<file path="src/rtl/z_core_sig_dump.sv">
// Signature dump engine: waits for CPU halt or a watchdog, then reads an
// address range over AXI-Lite and streams each word out on a valid/ready port.
module z_core_sig_dump #(
    parameter int unsigned DATA_WIDTH    = 32,
    parameter int unsigned ADDR_WIDTH    = 32,
    parameter int unsigned STRB_WIDTH    = DATA_WIDTH / 8,
    parameter int unsigned TIMEOUT_WIDTH = 32
) (
    input  logic                     clk,
    input  logic                     rstn,
    input  logic                     start,
    input  logic [ADDR_WIDTH-1:0]    sig_begin,
    input  logic [ADDR_WIDTH-1:0]    sig_end,
    input  logic [TIMEOUT_WIDTH-1:0] timeout_cycles,
    input  logic                     halt,
    output logic [ADDR_WIDTH-1:0]    m_axil_araddr,
    output logic [2:0]               m_axil_arprot,
    output logic                     m_axil_arvalid,
    input  logic                     m_axil_arready,
    input  logic [DATA_WIDTH-1:0]    m_axil_rdata,
    input  logic [1:0]               m_axil_rresp,
    input  logic                     m_axil_rvalid,
    output logic                     m_axil_rready,
    output logic [DATA_WIDTH-1:0]    sig_data,
    output logic [ADDR_WIDTH-1:0]    sig_addr,
    output logic                     sig_valid,
    input  logic                     sig_ready,
    output logic                     busy,
    output logic                     done,
    output logic                     timed_out,
    output logic                     err,
    output logic [TIMEOUT_WIDTH-1:0] cycle_count,
    output logic [ADDR_WIDTH-1:0]    word_count
);

    localparam int unsigned OFFS_W = (STRB_WIDTH > 1) ? $clog2(STRB_WIDTH) : 0;
    localparam int unsigned EXT_W  = ADDR_WIDTH + 1;
    localparam logic [ADDR_WIDTH-1:0] ALIGN_MASK = {ADDR_WIDTH{1'b1}} << OFFS_W;
    localparam logic [EXT_W-1:0]      STEP       = EXT_W'(STRB_WIDTH);

    typedef enum logic [2:0] {
        ST_IDLE,
        ST_RUN,
        ST_AR,
        ST_R,
        ST_OUT,
        ST_DONE
    } state_e;

    state_e                   state_q, state_d;
    logic [EXT_W-1:0]         cur_q, cur_d;
    logic [EXT_W-1:0]         end_q, end_d;
    logic [TIMEOUT_WIDTH-1:0] timeout_q, timeout_d;
    logic [TIMEOUT_WIDTH-1:0] cycle_count_q, cycle_count_d;
    logic [ADDR_WIDTH-1:0]    word_count_q, word_count_d;
    logic [ADDR_WIDTH-1:0]    araddr_q, araddr_d;
    logic [ADDR_WIDTH-1:0]    sig_addr_q, sig_addr_d;
    logic [DATA_WIDTH-1:0]    sig_data_q, sig_data_d;
    logic                     arvalid_q, arvalid_d;
    logic                     rready_q, rready_d;
    logic                     sig_valid_q, sig_valid_d;
    logic                     busy_q, busy_d;
    logic                     done_q, done_d;
    logic                     timed_out_q, timed_out_d;
    logic                     err_q, err_d;

    // Extended-width next address and saturating run-cycle increment
    logic [EXT_W-1:0]         cur_next;
    logic [TIMEOUT_WIDTH-1:0] cycle_inc;
    logic                     wd_fire;

    // Helper arithmetic shared by the next-state logic
    always_comb begin
        cur_next  = cur_q + STEP;
        cycle_inc = (&cycle_count_q) ? cycle_count_q : cycle_count_q + TIMEOUT_WIDTH'(1);
        wd_fire   = (timeout_q != '0) && (cycle_inc >= timeout_q);
    end

    // Next-state, datapath updates and registered output views
    always_comb begin
        state_d       = state_q;
        cur_d         = cur_q;
        end_d         = end_q;
        timeout_d     = timeout_q;
        cycle_count_d = cycle_count_q;
        word_count_d  = word_count_q;
        araddr_d      = araddr_q;
        sig_addr_d    = sig_addr_q;
        sig_data_d    = sig_data_q;
        timed_out_d   = timed_out_q;
        err_d         = err_q;

        case (state_q)
            ST_IDLE, ST_DONE: begin
                if (start) begin
                    state_d       = ST_RUN;
                    cur_d         = {1'b0, sig_begin & ALIGN_MASK};
                    end_d         = {1'b0, sig_end & ALIGN_MASK};
                    timeout_d     = timeout_cycles;
                    cycle_count_d = '0;
                    word_count_d  = '0;
                    err_d         = 1'b0;
                    timed_out_d   = 1'b0;
                end
            end
            ST_RUN: begin
                cycle_count_d = cycle_inc;
                if (halt || wd_fire) begin
                    // halt takes precedence; watchdog is only reported when alone
                    timed_out_d = wd_fire && !halt;
                    state_d     = (cur_q < end_q) ? ST_AR : ST_DONE;
                end
            end
            ST_AR: begin
                if (arvalid_q && m_axil_arready) begin
                    state_d = ST_R;
                end
            end
            ST_R: begin
                if (rready_q && m_axil_rvalid) begin
                    state_d    = ST_OUT;
                    sig_data_d = m_axil_rdata;
                    sig_addr_d = cur_q[ADDR_WIDTH-1:0];
                    err_d      = err_q | (m_axil_rresp != 2'b00);
                end
            end
            ST_OUT: begin
                if (sig_ready) begin
                    word_count_d = word_count_q + ADDR_WIDTH'(1);
                    cur_d        = cur_next;
                    state_d      = (cur_next < end_q) ? ST_AR : ST_DONE;
                end
            end
            default: state_d = ST_IDLE;
        endcase

        arvalid_d   = (state_d == ST_AR);
        rready_d    = (state_d == ST_R);
        sig_valid_d = (state_d == ST_OUT);
        busy_d      = (state_d != ST_IDLE) && (state_d != ST_DONE);
        done_d      = (state_d == ST_DONE);
        if (state_d == ST_AR) begin
            araddr_d = cur_d[ADDR_WIDTH-1:0];
        end
    end

    // State and output registers with synchronous active-low reset
    always_ff @(posedge clk) begin
        if (!rstn) begin
            state_q       <= ST_IDLE;
            cur_q         <= '0;
            end_q         <= '0;
            timeout_q     <= '0;
            cycle_count_q <= '0;
            word_count_q  <= '0;
            araddr_q      <= '0;
            sig_addr_q    <= '0;
            sig_data_q    <= '0;
            arvalid_q     <= 1'b0;
            rready_q      <= 1'b0;
            sig_valid_q   <= 1'b0;
            busy_q        <= 1'b0;
            done_q        <= 1'b0;
            timed_out_q   <= 1'b0;
            err_q         <= 1'b0;
        end else begin
            state_q       <= state_d;
            cur_q         <= cur_d;
            end_q         <= end_d;
            timeout_q     <= timeout_d;
            cycle_count_q <= cycle_count_d;
            word_count_q  <= word_count_d;
            araddr_q      <= araddr_d;
            sig_addr_q    <= sig_addr_d;
            sig_data_q    <= sig_data_d;
            arvalid_q     <= arvalid_d;
            rready_q      <= rready_d;
            sig_valid_q   <= sig_valid_d;
            busy_q        <= busy_d;
            done_q        <= done_d;
            timed_out_q   <= timed_out_d;
            err_q         <= err_d;
        end
    end

    assign m_axil_araddr  = araddr_q;
    assign m_axil_arprot  = 3'b000;
    assign m_axil_arvalid = arvalid_q;
    assign m_axil_rready  = rready_q;
    assign sig_data       = sig_data_q;
    assign sig_addr       = sig_addr_q;
    assign sig_valid      = sig_valid_q;
    assign busy           = busy_q;
    assign done           = done_q;
    assign timed_out      = timed_out_q;
    assign err            = err_q;
    assign cycle_count    = cycle_count_q;
    assign word_count     = word_count_q;

endmodule

</file>
<file path="config.mk">
export PLATFORM = ihp-sg13g2
export DESIGN_NAME = z_core_sig_dump
export DESIGN_NICKNAME = d
export VERILOG_FILES = /design/src/rtl/z_core_sig_dump.sv
export SDC_FILE = /design/constraint.sdc
export NUM_CORES = 1
export LEC_CHECK = 0
export ABC_AREA = 1
export BUFFER_PORTS_ARGS = -buffer_cell sg13g2_buf_2
export CAP_MARGIN = 20
export CORE_UTILIZATION = 38
export DETAILED_ROUTE_END_ITERATION = 12
export SLEW_MARGIN = 5
export SYNTH_ARGS = -nofsm -noshare
export SYNTH_HDL_FRONTEND = slang
export SYNTH_SLANG_ARGS = --single-unit
</file>
<file path="constraint.sdc">
create_clock -name clk -period 4.15 [get_ports clk]
set_input_delay 0.2075 -clock clk [delete_from_list [all_inputs] [get_ports clk]]
set_output_delay 0.2075 -clock clk [all_outputs]
set_load 0.005 [all_outputs]
</file>
==> results of run 1 <==
metrics by stage:
step           setup TNS [ns]  setup WS [ns]
2_1_floorplan               0          0.936
3_3_place_gp                0          0.385
3_5_place_dp                0          0.263
4_1_cts                     0          0.233
5_1_grt               -0.0200        -0.0161
6_report                    0          0.341
logic make-up (layout without fill, tap and decap cells):
group	count (synthesis)	after routing
other	2	268
xor gates and xnor gates	27	27
DFF	265	265
buffers and inverters	299	683
and+or+nand+nor	701	701
AOI/OAI and AO/OA	454	454
power by group through the flow:
| stage | Sequential, W | Clock, W | Combinational [W] |
|---|---|---|---|
| 2_1_floorplan | 0.00427 | 0 | 0.00172 |
| 5_1_grt | 0.00436 | 0.00254 | 0.00260 |
| 4_1_cts | 0.00432 | 0.00244 | 0.00233 |
| 6_report | 0.00432 | 0.00242 | 0.00232 |
| 3_3_place_gp | 0.00434 | 0 | 0.00228 |
| 3_5_place_dp | 0.00435 | 0 | 0.00231 |
routing by layer:
layer | up-vias | track usage [%] | share of wire (%)
Metal1 | 7068 | - | -
Metal2 | 5869 | 21.5 | 51
Metal3 | 277 | 15.0 | 46
Metal4 | 5 | 0.286 | 3.2
Metal5 | - | 0 | 0.024
worst reg2reg max path: cells and delay by family, from the launching register on:
family	cells	stage delay, ns
XOR/XNOR	1	0.15
buffers and inverters	3	0.47
flip-flops	1	0.27
AND/OR/NAND/NOR	26	2.78
what timing repair did:
action,CTS,global route
setup buffers,0,1
endpoints found under the setup margin,0,34
resized for setup,0,3
hold buffers,0,0
worst min-delay path by stage:
stage                                to  slack, ns  cells past startpoint
final                     timeout_q[29]       0.09                      3
after floorplan                cur_q[0]       0.27                      2
after global routing        sig_data[1]       0.05                      3
after CTS                 timeout_q[26]       0.05                      3
after detailed placement   sig_data[31]       0.28                      2
after global placement     sig_data[26]       0.27                      2
placed cells by master, fill, tap and decap left out, types with 9 or more instances in the layout:
cell type,synthesis,routed
buf_2,10,304
dfrbpq_1,265,265
tiehi,1,265
nand2_1,228,227
a21oi_1,209,209
inv_1,192,192
nor2_1,186,186
o21ai_1,163,163
buf_1,88,133
nand3_1,72,72
a22oi_1,47,47
nor3_1,44,44
buf_16,3,41
a221oi_1,32,32
nor2b_2,32,32
nand2b_2,29,29
xnor2_1,25,25
nand4_1,21,21
nor2b_1,19,19
nand2b_1,18,18
nor2_2,11,11
buf_8,4,9
state kept, by name (all words and copies together) (netlist names), 3 cells and up:
name	count
word_count	32
timeout_q	32
sig_data	32
cycle_count	32
end_q	30
state_q	3
m_axil_araddr	32
cur_q	33
sig_addr	32
area by class of cell:
cell class / instances / share of cell area [%]
multi-input combinational: 1182 / 33.2
sequential: 265 / 39.8
clock buffer: 50 / 6.35
clock inverter: 1 / 0.0167
timing repair buffer: 440 / 11.5
tie: 268 / 5.96
inverter: 192 / 3.22
==> impl_metrics.csv, run 1 <==
group,metric,value,unit
synthesis,synthCells,1748,
min_path,worstHoldStart,"timeout_cycles[29]",
worst_setup_path,crit_path_top_delay_cell,"dfrbpq_1",
pwr,pwr-share-comb,25.7,%
cells_and_area,n_antenna_cell,0,
worst_setup_path,cp-start-kind,"register",
global_routing,antenna_found_initial,0,
place,hpwl,50.2,mm
status,status,"finished clean",
cells_and_area,seq_area,0.0130,mm2
pwr,intPower,0.00668,W
timing,post-route-period-util,91.8,%
clock_network,cts_htree_levels,3,
global_routing,grt_usage,9.05,%
worst_setup_path,crit_path_end_kind,"register",
timing,fmax,0.263,GHz
die,die_x,296,um
route,via_per_inst,5.51,
die,rows,68,
route,wl_per_cell,25.7,um
place,routabilityCongestion,0.562,
die,die_area,0.0875,mm2
worst_setup_path,critPathMaxFanout,8,
pwr,p_switching,0.00237,W
place,placed_area,0.0306,mm2
synthesis,syn_area,0.0259,mm2
worst_setup_path,critPathRequiredTime,4.35,ns
timing,fin_crit,3.81,ns
route,drt_pass1_iterations,5,
pwr,switching_share,26.2,%
route,ant_nets,0,
global_routing,overflow,0,
clock_network,ctsRootBufferMaster,"buf_8",
synthesis,synth-seq-cells,265,
global_routing,grt_pass1_wl,93.5,mm
cells_and_area,drive_above_1_share,18.4,%
clock_network,clk_latency,0.32,ns
clock_network,cts_buffers,43,
worst_setup_path,path_depth,30,
clock_network,clockBufferDepth,3,
synthesis,syn_area_per_cell,14.8,um2
global_routing,grt_pass1_vias,13498,
synthesis,yosysMostFrequentCell,"dfrbpq_1",
timing,hold_viol,0,
worst_setup_path,crit_buf_inv,3,
timing,skew,0.0103,ns
timing,hold_ws,0.0940,ns
cells_and_area,nNetsFinal,2529,
route,wl_metal3,28.3,mm
place,port_buffers,299,
timing,maxSlewHeadroom,83.0,%
cells_and_area,area_delta_synth_final,26.3,%
cells_and_area,multi_input_area,0.0108,mm2
clock_network,clk_pin_slew,0.03,ns
worst_setup_path,rr_worst_depth,30,
cells_and_area,stdcell_count,2398,
die,io_pins,307,
die,die_h,296,um
timing,slew_viol_final,0,
worst_setup_path,r2r_slack,0.34,ns
synthesis,synth_flop_cell,"dfrbpq_1",
clock_network,cts_tree,"done",
synthesis,synth_compound_area_share,17.0,%
worst_setup_path,crit_type,"reg -> reg",
timing,setup_viol,0,
cells_and_area,final_area,0.0327,mm2
min_path,hp-class,"in -> reg",
route,wl_metal4,2.00,mm
pwr,ir_worst_vdd,0.00516,V
worst_setup_path,r2r-start,"cur_q[3]",
synthesis,yosys.area_share.simple,23.4,%
cells_and_area,n_fill_cell,3996,
route,vias,13219,
synthesis,yosysTopAreaCell,"dfrbpq_1",
die,start_util,38.7,%
die,coreArea,0.0669,mm2
die,tapCellCount,0,
place,dp.cells,2346,
clock_network,cts.sinks,265,
flow_run,drv_cap,0,
worst_setup_path,cp_common_cell,"nor2_2",
synthesis,yosysWarnings,1,
worst_setup_path,cp-endpoint,"m_axil_araddr[2]",
pwr,p_leak,2300,nW
pwr,p_clk_share,26.7,%
cells_and_area,post-route-util,48.8,%
synthesis,yosysSeqAreaShare,50.2,%
synthesis,synth_area_leaders,"dfrbpq_1 50%, a21oi_1 7.3%, nand2_1 6.4%, o21ai_1 5.7%, nor2_1 5.2%",
pwr,seqPwrFrac,47.7,%
worst_setup_path,critPathTopFamily,"simple AND/OR/NAND/NOR gates",
synthesis,synthMuxAreaShare,0,%
route,postRouteWirelength,61.7,mm
synthesis,synthXorXnorAreaFrac,1.52,%
route,drcViolationCount,0,
synthesis,netlist.area_leader.share,50.2,%
timing,worst_slew_pin_slew,0.426,ns
synthesis,synth_comb_area_leader,"simple AND/OR/NAND/NOR gates",
route,dr.first_iter.drc_count,776,
pwr,power_density,277,mW/mm2
worst_setup_path,critPathArrivalTime,4.01,ns
synthesis,yosysUniqueCellTypes,34,
worst_setup_path,crit_start,"cur_q[3]",
timing,drv_fanout,0,
pwr,p_total,0.00906,W
synthesis,netlist_top_cells_count,"265 x dfrbpq_1, 228 x nand2_1, 209 x a21oi_1, 192 x inv_1, 186 x nor2_1",
worst_setup_path,rr_endpoint,"m_axil_araddr[2]",
worst_setup_path,slowest_delay,0.27,ns
global_routing,grt_start_max_net_pins,9,
route,metal2Wirelength,31.4,mm
(Power assumes the default switching activity.)
==> inputs of run 2 (changes only) <==
--- a/config.mk
+++ b/config.mk
@@ -10,6 +10,8 @@
 export CAP_MARGIN = 20
 export CORE_UTILIZATION = 38
 export DETAILED_ROUTE_END_ITERATION = 12
+export GPL_ROUTABILITY_DRIVEN = 0
+export PLACE_DENSITY = 0.59
 export SLEW_MARGIN = 5
 export SYNTH_ARGS = -nofsm -noshare
 export SYNTH_HDL_FRONTEND = slang
==> impl_metrics.csv, run 2 (synthesis results as in run 1) <==
group,metric,value,unit
worst_setup_path,cp-start-kind,"register",
place,pre_cts_slack,0.350,ns
timing,slew_viol_final,0,
route,drt_pass1_iterations,5,
pwr,p_leak,2280,nW
timing,fin_crit,3.65,ns
cells_and_area,nNetsFinal,2529,
cells_and_area,n_antenna_cell,0,
route,dr.first_iter.drc_count,571,
worst_setup_path,r2r_slack,0.50,ns
cells_and_area,drive_above_1_share,18.5,%
die,die_area,0.0875,mm2
die,coreArea,0.0669,mm2
timing,finalWorstSetupSlack,0.496,ns
clock_network,cts_tree,"done",
global_routing,grt_pass1_vias,13456,
die,tapCellCount,0,
worst_setup_path,slowest_delay,0.23,ns
timing,skew,0.00863,ns
route,vias,13141,
timing,worst_slew_pin_slew,0.296,ns
cells_and_area,final_cell_mix,"305 x buf_2, 265 x tiehi, 264 x dfrbpq_1",
place,dp.cells,2341,
clock_network,cts.sinks,265,
status,status,"finished clean",
route,ant_nets,0,
flow_run,drv_cap,0,
route,drcViolationCount,0,
timing,hold_viol,0,
cells_and_area,top_register,"cur_q",
clock_network,clk_pin_slew,0.03,ns
timing,fmax,0.274,GHz
worst_setup_path,critPathMaxFanout,8,
worst_setup_path,critPathArrivalTime,3.85,ns
global_routing,antenna_found_initial,0,
route,wl_per_cell,25.4,um
worst_setup_path,cp_common_cell,"nor2_2",
clock_network,ctsRootBufferMaster,"buf_8",
die,io_pins,307,
timing,finalSetupTns,0,ns
cells_and_area,final_common_cell,"buf_2",
place,port_buffers,299,
global_routing,grt_pass1_wl,91.7,mm
route,postRouteWirelength,61.0,mm
global_routing,overflow,0,
global_routing,grt_usage,8.84,%
clock_network,cts_buffers,43,
worst_setup_path,crit_path_top_delay_cell,"dfrbpq_2",
cells_and_area,area_delta_synth_final,26.3,%
timing,setup_viol,0,
timing,rsz0062_at_grt,"false",
cells_and_area,stdcell_count,2398,
clock_network,clk_latency,0.31,ns
worst_setup_path,critPathRequiredTime,4.34,ns
global_routing,grt_start_max_net_pins,9,
worst_setup_path,crit_path_end_kind,"register",
die,die_x,296,um
die,die_h,296,um
route,via_per_inst,5.48,
clock_network,clockBufferDepth,3,
cells_and_area,largest_reg_flops,33,
pwr,power_density,276,mW/mm2
timing,drv_fanout,0,
min_path,hp-class,"in -> reg",
clock_network,cts_htree_levels,3,
timing,post-route-period-util,88.0,%
pwr,ir_worst_vdd,0.00589,V
die,start_util,38.7,%
die,rows,68,
place,hpwl,49.8,mm
timing,maxSlewHeadroom,88.2,%
worst_setup_path,crit_type,"reg -> reg",
[run 2: power breakdown]
part | total (W) | switching [W] | internal (W)
clock | 0.00239 | 0.000802 | 0.00159
combinational | 0.00232 | 0.00132 | 0.000991
sequential | 0.00432 | 0.000210 | 0.00411
[run 2: repair_timing]
item / CTS / global route
endpoints found under the setup margin: 0 / 36
gates resized for setup: 0 / 3
hold buffers: 0 / 0
setup buffers: 0 / 6
[run 2: final timing paths]
check,from,endpoint,depth (start not counted)
max,cur_q[3],m_axil_araddr[1],30
min,timeout_cycles[18],timeout_q[18],3
max reg2reg,cur_q[3],m_axil_araddr[1],30
min reg2reg,sig_data[13],sig_data[13],2
[run 2: per-layer routing]
metal | vias to the layer above | global-route usage [%] | wire, um
Metal3 | 174 | 15.4 | 29200
Metal5 | - | 0 | 0
Metal4 | 0 | 0 | 1060
Metal1 | 7063 | - | -
Metal2 | 5904 | 20.4 | 30700
[run 2: critical path, delay by kind of cell, from the launching register on]
kind | cells | cell delay [ns]
xor gates and xnor gates | 1 | 0.15
and+or+nand+nor | 26 | 2.75
buffers and inverters | 3 | 0.43
DFF | 1 | 0.23
[run 2: layout make-up]
type	instances	area (um2)
timing repair buffer	440	3790
clock inverter	1	5.44
clock buffer	50	2070
fill	4066	34200
tie	268	1950
sequential	265	13000
multi-input combinational	1182	10800
inverter	192	1050
[run 2: per-stage QoR]
stage / utilization (%) / hold WS [ns] / area (um2) / total power [W]
2_1_floorplan: - / 0.269 / 27800 / 0.00599
3_3_place_gp: 45.7 / 0.275 / 30500 / 0.00664
3_5_place_dp: 45.7 / 0.278 / 30500 / 0.00666
4_1_cts: 48.8 / 0.0650 / 32600 / 0.00908
5_1_grt: 48.9 / 0.0598 / 32700 / 0.00948
6_report: 48.9 / 0.102 / 32700 / 0.00903
